<file path="config.mk">
export PLATFORM = asap7
export DESIGN_NAME = pipe_hazard_ctrl_flat
export DESIGN_NICKNAME = d
export VERILOG_FILES = /design/src/rtl/pipe_hazard_ctrl_pkg.sv /design/src/rtl/pipe_hazard_ctrl_if.sv /design/src/rtl/pipe_hazard_ctrl_scoreboard.sv /design/src/rtl/pipe_hazard_ctrl.sv /design/src/flat_wrapper.sv
export SDC_FILE = /design/constraint.sdc
export NUM_CORES = 1
export LEC_CHECK = 0
export BUFFER_PORTS_ARGS = -buffer_cell BUFx2_ASAP7_75t_R
export CORE_MARGIN = 1
export CORE_UTILIZATION = 50
export CORNER = BC
export DETAILED_ROUTE_END_ITERATION = 16
export PLACE_DENSITY_LB_ADDON = 0.3
export SLEW_MARGIN = 30
export SYNTH_ARGS = -nofsm -noshare
export SYNTH_HDL_FRONTEND = slang
export SYNTH_SLANG_ARGS = --single-unit
</file>
<file path="constraint.sdc">
# times in ps, capacitances in fF
create_clock -name clock -period 280 [get_ports clock]
set_input_delay 14 -clock clock [delete_from_list [all_inputs] [get_ports clock]]
set_output_delay 14 -clock clock [all_outputs]
set_load 10 [all_outputs]
</file>
<file path="src/rtl/pipe_hazard_ctrl_pkg.sv">
// pipe_pkg: shared types for the pipeline hazard controller.
//   NREGS_DEF  - default architectural register count
//   reg_idx_t  - register index at the default register count
//   hz_state_t - redirect FSM state encoding
package pipe_pkg;
  localparam int NREGS_DEF = 32;
  localparam int RW_DEF    = $clog2(NREGS_DEF);

  typedef logic [RW_DEF-1:0] reg_idx_t;

  typedef enum logic {
    IDLE  = 1'b0,
    FLUSH = 1'b1
  } hz_state_t;
endpackage

</file>
<file path="src/rtl/pipe_hazard_ctrl_if.sv">
// pipe_hazard_ctrl_if: ID-stage request and hazard-control response bundle.
//   master : pipeline side, drives the ID instruction fields and ex_redirect,
//            receives stall_id / bubble_ex / flush_ifid / busy_mask
//   slave  : hazard controller side (opposite directions)
interface pipe_hazard_ctrl_if #(
  parameter int NREGS = pipe_pkg::NREGS_DEF
);
  localparam int RW = $clog2(NREGS);

  logic          id_valid;
  logic [RW-1:0] id_rs1;
  logic [RW-1:0] id_rs2;
  logic          id_rs1_used;
  logic          id_rs2_used;
  logic [RW-1:0] id_rd;
  logic          id_rd_we;
  logic          id_is_load;
  logic          ex_redirect;
  logic          stall_id;
  logic          bubble_ex;
  logic          flush_ifid;
  logic [NREGS-1:0] busy_mask;

  modport master (
    output id_valid, id_rs1, id_rs2, id_rs1_used, id_rs2_used,
           id_rd, id_rd_we, id_is_load, ex_redirect,
    input  stall_id, bubble_ex, flush_ifid, busy_mask
  );

  modport slave (
    input  id_valid, id_rs1, id_rs2, id_rs1_used, id_rs2_used,
           id_rd, id_rd_we, id_is_load, ex_redirect,
    output stall_id, bubble_ex, flush_ifid, busy_mask
  );
endinterface

</file>
<file path="src/rtl/pipe_hazard_ctrl_scoreboard.sv">
// hazard_scoreboard: per-register pending-load counters and RAW hazard check.
//   clock, reset        - pipeline clock, async active-high reset
//   issue               - the ID instruction leaves ID this cycle
//   rd, rd_we, is_load  - destination of the issuing instruction
//   rs1/rs2, *_used     - sources of the instruction currently in ID
//   busy_mask           - bit r set while register r has a pending load
//   hazard              - a used, nonzero source is busy
module hazard_scoreboard
  import pipe_pkg::*;
#(
  parameter int NREGS    = NREGS_DEF,
  parameter int LOAD_LAT = 1,
  localparam int RW      = $clog2(NREGS),
  localparam int CW      = $clog2(LOAD_LAT + 1)
) (
  input  logic             clock,
  input  logic             reset,
  input  logic             issue,
  input  logic [RW-1:0]    rd,
  input  logic             rd_we,
  input  logic             is_load,
  input  logic [RW-1:0]    rs1,
  input  logic             rs1_used,
  input  logic [RW-1:0]    rs2,
  input  logic             rs2_used,
  output logic [NREGS-1:0] busy_mask,
  output logic             hazard
);

  for (genvar r = 0; r < NREGS; r++) begin : g_reg
    if (r == 0) begin : g_zero
      // x0 is hardwired; it never carries a pending load
      assign busy_mask[r] = 1'b0;
    end else begin : g_cnt
      logic [CW-1:0] cnt_q, cnt_d;
      logic          wr;

      assign wr = issue & rd_we & (rd == RW'(r));

      // A write beats the decrement; a non-load writer clears the count
      // because its forwarded result is younger than the pending load.
      always_comb begin
        cnt_d = cnt_q;
        if (cnt_q != '0) cnt_d = cnt_q - 1'b1;
        if (wr)          cnt_d = is_load ? CW'(LOAD_LAT) : '0;
      end

      always_ff @(posedge clock or posedge reset) begin
        if (reset) cnt_q <= '0;
        else       cnt_q <= cnt_d;
      end

      assign busy_mask[r] = (cnt_q != '0);
    end
  end

  assign hazard = (rs1_used & (rs1 != '0) & busy_mask[rs1]) |
                  (rs2_used & (rs2 != '0) & busy_mask[rs2]);

endmodule

</file>
<file path="src/rtl/pipe_hazard_ctrl.sv">
// pipe_hazard_ctrl: load-use stall and branch-redirect flush control.
//   clock, reset  - pipeline clock, async active-high reset
//   hz (slave)    - ID instruction fields, ex_redirect in;
//                   stall_id, bubble_ex, flush_ifid, busy_mask out
//   perf_stall_cnt, perf_flush_cnt (32b) - only when HAZARD_PERF_EN is defined
// Parameters: NREGS (register count), LOAD_LAT (1..7 load-use gap),
//             BR_PEN (1..7 IF/ID slots flushed per redirect).
module pipe_hazard_ctrl
  import pipe_pkg::*;
#(
  parameter int NREGS    = NREGS_DEF,
  parameter int LOAD_LAT = 1,
  parameter int BR_PEN   = 2
) (
  input  logic clock,
  input  logic reset,
  pipe_hazard_ctrl_if.slave hz
`ifdef HAZARD_PERF_EN
  ,
  output logic [31:0] perf_stall_cnt,
  output logic [31:0] perf_flush_cnt
`endif
);

  localparam int FW = (BR_PEN > 1) ? $clog2(BR_PEN) : 1;

  hz_state_t     state_q, state_d;
  logic [FW-1:0] fcnt_q, fcnt_d;
  logic          hazard, issue;
  logic          flush, stall;

  hazard_scoreboard #(
    .NREGS   (NREGS),
    .LOAD_LAT(LOAD_LAT)
  ) u_sb (
    .clock    (clock),
    .reset    (reset),
    .issue    (issue),
    .rd       (hz.id_rd),
    .rd_we    (hz.id_rd_we),
    .is_load  (hz.id_is_load),
    .rs1      (hz.id_rs1),
    .rs1_used (hz.id_rs1_used),
    .rs2      (hz.id_rs2),
    .rs2_used (hz.id_rs2_used),
    .busy_mask(hz.busy_mask),
    .hazard   (hazard)
  );

  // Redirect FSM: state register
  always_ff @(posedge clock or posedge reset) begin
    if (reset) begin
      state_q <= IDLE;
      fcnt_q  <= '0;
    end else begin
      state_q <= state_d;
      fcnt_q  <= fcnt_d;
    end
  end

  // Redirect FSM: next state. The redirect cycle itself is the first flushed
  // slot, so FLUSH covers the remaining BR_PEN-1 slots and leaves on the
  // cycle whose decrement brings fcnt to zero.
  always_comb begin
    state_d = state_q;
    fcnt_d  = fcnt_q;
    unique case (state_q)
      IDLE: begin
        if (hz.ex_redirect && BR_PEN > 1) begin
          state_d = FLUSH;
          fcnt_d  = FW'(BR_PEN - 1);
        end
      end
      FLUSH: begin
        if (hz.ex_redirect) begin
          fcnt_d = FW'(BR_PEN - 1);
        end else begin
          if (fcnt_q != '0) fcnt_d = fcnt_q - 1'b1;
          if (fcnt_q <= FW'(1)) state_d = IDLE;
        end
      end
      default: begin
        state_d = IDLE;
        fcnt_d  = '0;
      end
    endcase
  end

  // Outputs. A redirect held across reset must not leak a flush.
  always_comb begin
    flush = ~reset & (hz.ex_redirect | (state_q == FLUSH));
    stall = hz.id_valid & hazard & ~flush;
    issue = hz.id_valid & ~stall & ~flush;
  end

  assign hz.flush_ifid = flush;
  assign hz.stall_id   = stall;
  assign hz.bubble_ex  = stall | flush;

`ifdef HAZARD_PERF_EN
  logic [31:0] perf_stall_q, perf_stall_d;
  logic [31:0] perf_flush_q, perf_flush_d;

  always_comb begin
    perf_stall_d = perf_stall_q + {31'd0, stall};
    perf_flush_d = perf_flush_q + {31'd0, hz.ex_redirect};
  end

  always_ff @(posedge clock or posedge reset) begin
    if (reset) begin
      perf_stall_q <= '0;
      perf_flush_q <= '0;
    end else begin
      perf_stall_q <= perf_stall_d;
      perf_flush_q <= perf_flush_d;
    end
  end

  assign perf_stall_cnt = perf_stall_q;
  assign perf_flush_cnt = perf_flush_q;
`endif

endmodule

</file>
<file path="src/flat_wrapper.sv">
// flat-port wrapper written by rule: the top's interface ports become plain ports
module pipe_hazard_ctrl_flat import pipe_pkg::*;
#(
  parameter int NREGS    = NREGS_DEF,
  parameter int LOAD_LAT = 1,
  parameter int BR_PEN   = 2
)
  (clock, reset, hz_id_valid, hz_id_rs1, hz_id_rs2, hz_id_rs1_used, hz_id_rs2_used, hz_id_rd, hz_id_rd_we, hz_id_is_load, hz_ex_redirect, hz_stall_id, hz_bubble_ex, hz_flush_ifid, hz_busy_mask);
  pipe_hazard_ctrl_if #(.NREGS(NREGS)) hz_i ();
  input  logic clock;
  input  logic reset;
  input wire logic [$bits(hz_i.id_valid)-1:0] hz_id_valid;
  input wire logic [$bits(hz_i.id_rs1)-1:0] hz_id_rs1;
  input wire logic [$bits(hz_i.id_rs2)-1:0] hz_id_rs2;
  input wire logic [$bits(hz_i.id_rs1_used)-1:0] hz_id_rs1_used;
  input wire logic [$bits(hz_i.id_rs2_used)-1:0] hz_id_rs2_used;
  input wire logic [$bits(hz_i.id_rd)-1:0] hz_id_rd;
  input wire logic [$bits(hz_i.id_rd_we)-1:0] hz_id_rd_we;
  input wire logic [$bits(hz_i.id_is_load)-1:0] hz_id_is_load;
  input wire logic [$bits(hz_i.ex_redirect)-1:0] hz_ex_redirect;
  output wire logic [$bits(hz_i.stall_id)-1:0] hz_stall_id;
  output wire logic [$bits(hz_i.bubble_ex)-1:0] hz_bubble_ex;
  output wire logic [$bits(hz_i.flush_ifid)-1:0] hz_flush_ifid;
  output wire logic [$bits(hz_i.busy_mask)-1:0] hz_busy_mask;
  assign hz_i.id_valid = hz_id_valid;
  assign hz_i.id_rs1 = hz_id_rs1;
  assign hz_i.id_rs2 = hz_id_rs2;
  assign hz_i.id_rs1_used = hz_id_rs1_used;
  assign hz_i.id_rs2_used = hz_id_rs2_used;
  assign hz_i.id_rd = hz_id_rd;
  assign hz_i.id_rd_we = hz_id_rd_we;
  assign hz_i.id_is_load = hz_id_is_load;
  assign hz_i.ex_redirect = hz_ex_redirect;
  assign hz_stall_id = hz_i.stall_id;
  assign hz_bubble_ex = hz_i.bubble_ex;
  assign hz_flush_ifid = hz_i.flush_ifid;
  assign hz_busy_mask = hz_i.busy_mask;
  pipe_hazard_ctrl #(.NREGS(NREGS), .LOAD_LAT(LOAD_LAT), .BR_PEN(BR_PEN)) u_core (.clock(clock), .reset(reset), .hz(hz_i));
endmodule
</file>
==> reports/metrics.cfg, run 1 <==
[route]
drc_errors = 0
vias_per_cell = 6.378
first_pass_iters = 4
drt_iter0_markers = 98
num_vias = 2532
wire_per_inst_um = 1.622
routed_wl_um = 644
ant_nets = 0

[timing]
max_slew.worst_pin.slew_ps = 193.1
fin_setup_tns_ps = 0
setup_ws_ps = 8.442
fmax_mhz = 3682
rsz0062_at_grt = no
finalHoldViolCount = 0
slew_headroom_pct = 39.64
min_period_over_period_pct = 96.99
slew_viol_final = 0
setup_viol = 0
fin_worst_skew_ps = 2.948
final.min_clock_period_ps = 271.6

[power_and_ir_drop]
vdd_ir_drop_max_mv = 2.055
cellPowerDensity_nw_per_um2 = 7643
swShare_pct = 38.05
seqPwrFrac_pct = 32.1
leakage_uw = 0.01937
p_sw_uw = 111.7
p_comb_share_pct = 30.1
internal-power_uw = 181.8
finalPower_uw = 293.5
power_frac_clock_pct = 37.8

[global_routing]
m2_usage_pct = 15.63
grt_util_all_layers_pct = 7.833
global_route.peak_usage_layer = M3
grt_pass1_wl_mm = 1.032
m4_usage_pct = 2.428
gr-total-overflow = 0
use_m3_pct = 16.80
grt_start_max_net_pins = 34
grt_pass1_vias = 2315

[floorplan]
die_h_um = 10.25
rows = 30
fp.coreArea_sq_um = 66.48
floorplan.initialDensity_pct = 51.21
dieWidth_um = 10.25
die_area_sq_um = 105.1
io_pins = 58

[layout]
final_cell_mix = 64 x BUFx2, 51 x INVx1, 32 x DFFASRHQNx1, 32 x TIEHIx1, 26 x NAND2x1
regArea_sq_um = 12.13
mostFrequentLayoutCell = BUFx2
fin_nets = 359
antenna_cells = 0
areaGrowthSynthToFinish_pct = 12.81
drive_gt1_share_pct = 37.09
fillers = 384
multiInputGateArea_sq_um = 15.38

[logic_synthesis]
yosysUniqueCellTypes = 25
ys_seq_area_share_pct = 35.63
syn_avg_cell_area_sq_um = 0.1207
netlist_area_sq_um = 34.04
ys_ff_latch = 32
yosys_warnings = 1
netlist_instances = 282

[clock_network]
h-tree-depth = 2
root_buffer = BUFx2
max-clock-path-buffers = 2
numClockSinks = 32
clkLatencyLatePin_ps = 37
cts-buffers-inserted = 5
cts_tree = done
cts.clk_slew.worst_paths_ps = 22

[placed_design]
portBuffers = 56
gp_congestion = 0.5826
dp_slack_ps = 38.13
dp_hpwl_um = 526

[job]
drv_cap = 0

[critical_path]
worstPathArrival_ps = 258
cp-startpoint = u_core.u_sb.g_reg[7].g_cnt.cnt_q
cp.required_ps = 266
reg2reg_from = u_core.u_sb.g_reg[7].g_cnt.cnt_q
critPathKind = flop to output pin
critPathLaunchType = flop
crit_path_max_fanout = 33
endpoint_kind = output pin

[hold_path]
hold_path.class = input port to flop
hp-start = hz_id_rd_we

[outcome]
status = completed

==> Yosys cell counts <==
cell type     n  area, sq um
AND2x2       18        1.575
AND3x1       10       0.8748
AND4x1       15        1.531
AND5x1       17        1.983
AO21x1        7       0.6124
AO221x1       1       0.1458
AOI221x1      2       0.4082
AOI22x1       1       0.1458
BUFx12f       1       0.2624
BUFx2        35        2.552
BUFx3         3       0.2624
BUFx4f        1       0.1166
BUFx6f        7        1.021
DFFASRHQNx1  32        12.13
INVx1        51        2.231
NAND2x1      26        2.274
NOR2x1        3       0.2624
OA211x2      24        2.799
OA21x2       10        1.021
OA31x2        2       0.4374
OAI21x1       1       0.1166
OR3x1        11       0.9623
OR5x1         2       0.2333
TIEHIx1       1      0.04374
TIELOx1       1      0.04374
==> power by group through the flow <==
| stage | Sequential, uW | Combinational [uW] | Clock, uW |
|---|---|---|---|
| global route | 94.3 | 92.3 | 118 |
| detailed placement | 97.5 | 86.1 | 0 |
| floorplan | 97.4 | 78.5 | 0 |
| CTS | 94.3 | 87.4 | 112 |
| finish | 94.3 | 88.3 | 111 |
| global placement | 97.5 | 85.3 | 0 |
==> metal layers <==
metal / vias to the layer above / wire length (um)
M4: 37 / 68
M7: - / 0
M5: 0 / 32
M3: 147 / 336
M1: 1009 / -
M6: 0 / 0
M2: 1339 / 207
==> kinds of logic after synthesis <==
kind of cell	share of synthesized area (%)
compound gates	16.70
buf+inv	18.93
flops	35.63
other cells	0.2570
simple gates	28.48
==> worst paths after layout <==
kind | cells after the start | endpoint | slack, ps
max | 9 | hz_stall_id | 8
min | 3 | u_core.u_sb.g_reg[16].g_cnt.cnt_q | 6
max reg2reg | 8 | u_core.u_sb.g_reg[8].g_cnt.cnt_q | 48
min reg2reg | 3 | u_core.u_sb.g_reg[24].g_cnt.cnt_q | 96
max in group asynchronous | 2 | u_core.u_sb.g_reg[8].g_cnt.cnt_q | 225
min in group asynchronous | 2 | u_core.state_q | 23
==> per-stage QoR <==
step           hold WS [ps]  std cells  cell area, sq um  utilization, %
6_report              6.312        397             38.40           57.76
5_1_grt               5.300        397             38.40           57.76
4_1_cts               5.728        395             38.20           57.46
3_5_place_dp          16.13        383             37.16           55.90
3_3_place_gp          16.06        383             37.16           55.90
2_1_floorplan         4.028        313             35.40               -
==> registers in the layout (all words and copies together), names as in the netlist <==
name                       cells
u_core.u_sb.g.g_cnt.cnt_q     31
u_core.state_q                 1
==> timing repair <==
item,4_1_cts,5_1_grt
hold buffers,4,0
setup buffers,0,2
endpoints found under the setup margin,0,2
endpoints found under the hold margin,4,0
resized for setup,0,2
==> critical path, stage by stage, from the launching register on <==
cell and delay, ps:
DFFASRHQNx1 53, NAND2x1 8, OA211x2 29, OR3x1 21
AO21x1 14, OA211x2 23, AOI22x1 12, BUFx6f 22
NOR2x1 11, BUFx3 22
==> layout make-up <==
type	instances	share of cell area, %
Multi-Input combinational cell	150	40.05
Timing Repair Buffer	63	12.30
Tap cell	60	4.556
Sequential cell	32	31.59
Clock buffer	7	1.746
Tie cell	33	3.759
Clock inverter	1	0.1898
Inverter	51	5.809
Note: power is estimated with default switching activity, not from simulation.
==> run 2, diff against run 1 <==
Settings changed: CORE_UTILIZATION 50 to 45.
Clock period 280 ps to 285 ps, I/O delays scaled along.
==> reports/metrics.cfg, run 2 (synthesized netlist as in run 1, its figures left out) <==
[timing]
max_slew.worst_pin.slew_ps = 192.4
final.min_clock_period_ps = 280.5
slew_viol_final = 0
setup_viol = 0
fin_worst_skew_ps = 3.562
slew_headroom_pct = 39.88
finalHoldViolCount = 0
min_period_over_period_pct = 98.43
fmax_mhz = 3565

[outcome]
status = completed

[route]
drt_iter0_markers = 76
first_pass_iters = 4
vias_per_cell = 6.503
ant_nets = 0
drc_errors = 0
num_vias = 2601
wire_per_inst_um = 1.728
routed_wl_um = 691

[floorplan]
dieWidth_um = 10.70
floorplan.initialDensity_pct = 47.08
fp.coreArea_sq_um = 72.32
die_h_um = 10.70
die_area_sq_um = 114.4
rows = 31
io_pins = 58

[clock_network]
root_buffer = BUFx2
h-tree-depth = 2
cts-buffers-inserted = 5
clkLatencyLatePin_ps = 37
cts_tree = done
cts.repair.resized = 0
numClockSinks = 32
cts.clk_slew.worst_paths_ps = 22
max-clock-path-buffers = 2

[placed_design]
gp_congestion = 0.5628
dp_hpwl_um = 553.4
portBuffers = 56
numPlacedInstances = 385

[power_and_ir_drop]
vdd_ir_drop_max_mv = 2.091
finalPower_uw = 321.3
cellPowerDensity_nw_per_um2 = 8285
leakage_uw = 0.01977

[layout]
drive_gt1_share_pct = 37.28
fillers = 446
largest_reg_flops = 31
postLayoutCoreUtil_pct = 53.63
regMostFlops = u_core.u_sb.g.g_cnt.cnt_q
reg_top3 = u_core.u_sb.g.g_cnt.cnt_q (31), u_core.state_q (1)
mostFrequentLayoutCell = BUFx2
areaGrowthSynthToFinish_pct = 13.92
final_cell_mix = 65 x BUFx2, 51 x INVx1, 32 x DFFASRHQNx1, 32 x TIEHIx1, 26 x NAND2x1
antenna_cells = 0
stdcell_count = 400
fin_nets = 360

[critical_path]
cp.required_ps = 271
reg2reg_slack_ps = 47
critPathKind = flop to output pin
worstPathArrival_ps = 266
cpPeakStageDelay_ps = 54
endpoint_kind = output pin
slowest_stage = DFFASRHQNx1
crit_path_max_fanout = 33
critPathLaunchType = flop
crit_chain = BUFx3 -> NAND2x1 -> OA211x2 -> OR3x1 -> AO221x1 -> AOI22x1 -> BUFx6f -> NOR2x1 -> BUFx2

[global_routing]
grt_util_all_layers_pct = 7.433
grt_pass1_wl_mm = 1.075
grt_pass1_vias = 2330
grt_start_max_net_pins = 34
gr-total-overflow = 0

[hold_path]
hold_path.class = input port to flop

[job]
drv_cap = 0

run 2: final timing paths:
| path | startpoint | end | cells past startpoint |
|---|---|---|---|
| worst max-delay path | u_core.u_sb.g_reg[25].g_cnt.cnt_q | hz_stall_id | 9 |
| worst min-delay path | hz_id_rd_we | u_core.u_sb.g_reg[20].g_cnt.cnt_q | 3 |
| worst max register to register | u_core.u_sb.g_reg[25].g_cnt.cnt_q | u_core.u_sb.g_reg[15].g_cnt.cnt_q | 8 |
| worst min register to register | u_core.state_q | u_core.u_sb.g_reg[23].g_cnt.cnt_q | 3 |
| max in group asynchronous | reset | u_core.u_sb.g_reg[15].g_cnt.cnt_q | 2 |
| min in group asynchronous | reset | u_core.state_q | 2 |
run 2: layout make-up:
class | instances | area (sq um) | area share (%)
Multi-Input combinational cell | 150 | 15.38 | 39.66
Sequential cell | 32 | 12.13 | 31.28
Tie cell | 33 | 1.443 | 3.722
Tap cell | 62 | 1.808 | 4.662
Timing Repair Buffer | 64 | 4.782 | 12.33
Inverter | 51 | 2.231 | 5.752
Clock buffer | 8 | 1.006 | 2.594
run 2: report_power, final:
group          switching (uW)  total, uW  internal, uW
clock                    55.6        142          86.3
sequential              0.320       92.7          92.3
combinational            54.2       86.7          32.5
run 2: worst max-delay path, delay by kind of cell (launching register included):
kind	cells	cell delay (ps)
DFF	1	54
buffers and inverters	3	66
and+or+nand+nor	3	37
AOI/OAI and AO/OA	3	64
run 2: layer usage:
layer	GRT usage (%)	up-vias	share of wire, %	routed length (um)
M1	-	1011	-	-
M2	14.76	1368	33	226
M3	16.06	175	52	359
M4	2.019	47	10	71
M5	3.226	0	4.8	33
M6	0	0	0	0
M7	0	-	0	0
run 2: metrics by stage:
stage / area [sq um] / setup slack [ps] / setup TNS (ps) / hold slack, ps
global route: 38.78 / -0.8594 / -0.8594 / 6.122
floorplan: 35.40 / 60.13 / 0 / 4.278
CTS: 38.52 / 8.673 / 0 / 5.813
global placement: 37.22 / 45.05 / 0 / 16.30
detailed placement: 37.22 / 42.94 / 0 / 16.31
finish: 38.78 / 4.484 / 0 / 6.461
run 2: what timing repair did:
action,in CTS,in global routing
setup endpoints to repair,0,1
hold buffers,4,0
setup buffers,0,3
hold endpoints to repair,4,0
==> run 3, diff against run 2 <==
Settings changed: CORE_UTILIZATION 45 to 56.
==> reports/metrics.cfg, run 3 (synthesized netlist as in run 1, its figures left out) <==
[outcome]
status = completed

[clock_network]
max-clock-path-buffers = 2
cts_tree = done
cts.clk_slew.worst_paths_ps = 21
h-tree-depth = 2
cts-buffers-inserted = 5
numClockSinks = 32
root_buffer = BUFx2
post-cts-setup-buffers = 0
clkLatencyLatePin_ps = 36

[placed_design]
dp_slack_ps = 43.29
placed_area_sq_um = 37.05
portBuffers = 56
dp_hpwl_um = 523
gp_congestion = 0.5732

[route]
routed_wl_um = 642
ant_nets = 0
first_pass_iters = 2
vias_per_cell = 6.292
num_vias = 2454
wire_per_inst_um = 1.646
drc_errors = 0
drt_iter0_markers = 46

[critical_path]
crit_path_max_fanout = 33
critPathKind = flop to output pin
worstPathArrival_ps = 262
reg2reg_from = u_core.u_sb.g_reg[5].g_cnt.cnt_q
critPathLaunchType = flop
cp.required_ps = 271
r2r_cells = 8
rr_endpoint = u_core.u_sb.g_reg[26].g_cnt.cnt_q
endpoint_kind = output pin
reg2reg_slack_ps = 51

[hold_path]
hold_path.class = input port to flop
hp-start = hz_id_rd_we
hold_depth = 3
hold_path_end = u_core.u_sb.g_reg[16].g_cnt.cnt_q

[layout]
reg_top3 = u_core.u_sb.g.g_cnt.cnt_q (31), u_core.state_q (1)
largest_reg_flops = 31
areaGrowthSynthToFinish_pct = 11.65
design_area_sq_um = 38.01
fin_nets = 357
regMostFlops = u_core.u_sb.g.g_cnt.cnt_q
antenna_cells = 0
drive_gt1_share_pct = 36.53
mostFrequentLayoutCell = BUFx2
final_cell_mix = 66 x BUFx2, 51 x INVx1, 32 x DFFASRHQNx1, 32 x TIEHIx1, 26 x NAND2x1

[floorplan]
floorplan.initialDensity_pct = 58.32
io_pins = 58
rows = 28
fp.coreArea_sq_um = 58.38
die_h_um = 9.797
dieWidth_um = 9.797
die_area_sq_um = 95.98

[timing]
slew_viol_final = 0
fin_setup_tns_ps = 0
fmax_mhz = 3625
finalHoldViolCount = 0
setup_ws_ps = 9.115
setup_viol = 0
fin_worst_skew_ps = 3.202
whs_ps = 7.029
final.min_clock_period_ps = 275.9
rsz0062_at_grt = no
slew_headroom_pct = 40.44
max_slew.worst_pin.slew_ps = 190.6
min_period_over_period_pct = 96.80

[power_and_ir_drop]
leakage_uw = 0.01896
finalPower_uw = 281.4
cellPowerDensity_nw_per_um2 = 7404
vdd_ir_drop_max_mv = 1.899

[job]
drv_cap = 0

[global_routing]
grt_pass1_wl_mm = 1.039
grt_util_all_layers_pct = 8.284
gr-total-overflow = 0
grt_pass1_vias = 2333
grt_start_max_net_pins = 34

==> run 3: timing repair <==
item                       4_1_cts  5_1_grt
resized for setup                0        0
setup endpoints to repair        0        0
hold endpoints to repair         4        0
hold buffers                     4        0
==> run 3: layout make-up <==
cell class,instances,area (sq um)
flip-flops and latches,32,12.13
clock buffers,7,0.6707
inverters,51,2.231
repair buffers,61,4.520
multi-input cells,150,15.38
fillers,347,20.37
tie cells,33,1.443
well taps,56,1.633
==> run 3: how the worst max path moves through the flow <==
| stage | startpoint | endpoint | slack [ps] |
|---|---|---|---|
| finish | u_core.u_sb.g_reg[7].g_cnt.cnt_q | hz_stall_id | 9 |
| global route | u_core.u_sb.g_reg[7].g_cnt.cnt_q | hz_stall_id | 1 |
| CTS | u_core.u_sb.g_reg[7].g_cnt.cnt_q | hz_stall_id | 11 |
| detailed placement | hz_id_rs1[0] | hz_stall_id | 43 |
| global placement | hz_id_rs1[0] | hz_stall_id | 45 |
| floorplan | u_core.u_sb.g_reg[7].g_cnt.cnt_q | hz_stall_id | 60 |
==> run 3: routing by layer <==
| metal | vias up | routed length [um] | track usage (%) |
|---|---|---|---|
| M7 | - | 0 | 0 |
| M6 | 0 | 0 | 0 |
| M5 | 0 | 31 | 3.755 |
| M4 | 41 | 45 | 1.801 |
| M3 | 131 | 340 | 17.87 |
| M2 | 1278 | 223 | 16.75 |
| M1 | 1004 | - | - |
==> run 3: worst max-delay path: stages, from the launching register on <==
cell	delay, ps
DFFASRHQNx1	53
NAND2x1	8
OA211x2	29
OR3x1	21
AO21x1	14
OA211x2	23
AOI22x1	12
BUFx6f	20
NOR2x1	11
BUFx2	26
==> run 3: report_power, final <==
group / leakage [uW] / switching (uW) / internal [uW] / total, uW
clock: 0.000489 / 50.9 / 51.6 / 102
combinational: 0.0153 / 53.7 / 32.5 / 86.2
sequential: 0.00320 / 0.330 / 92.5 / 92.8
total: 0.0190 / 105 / 176 / 281
==> run 3: per-stage QoR <==
step	cells	util [%]
floorplan	313	-
global placement	379	63.46
detailed placement	379	63.46
CTS	390	65.11
global route	390	65.11
finish	390	65.11
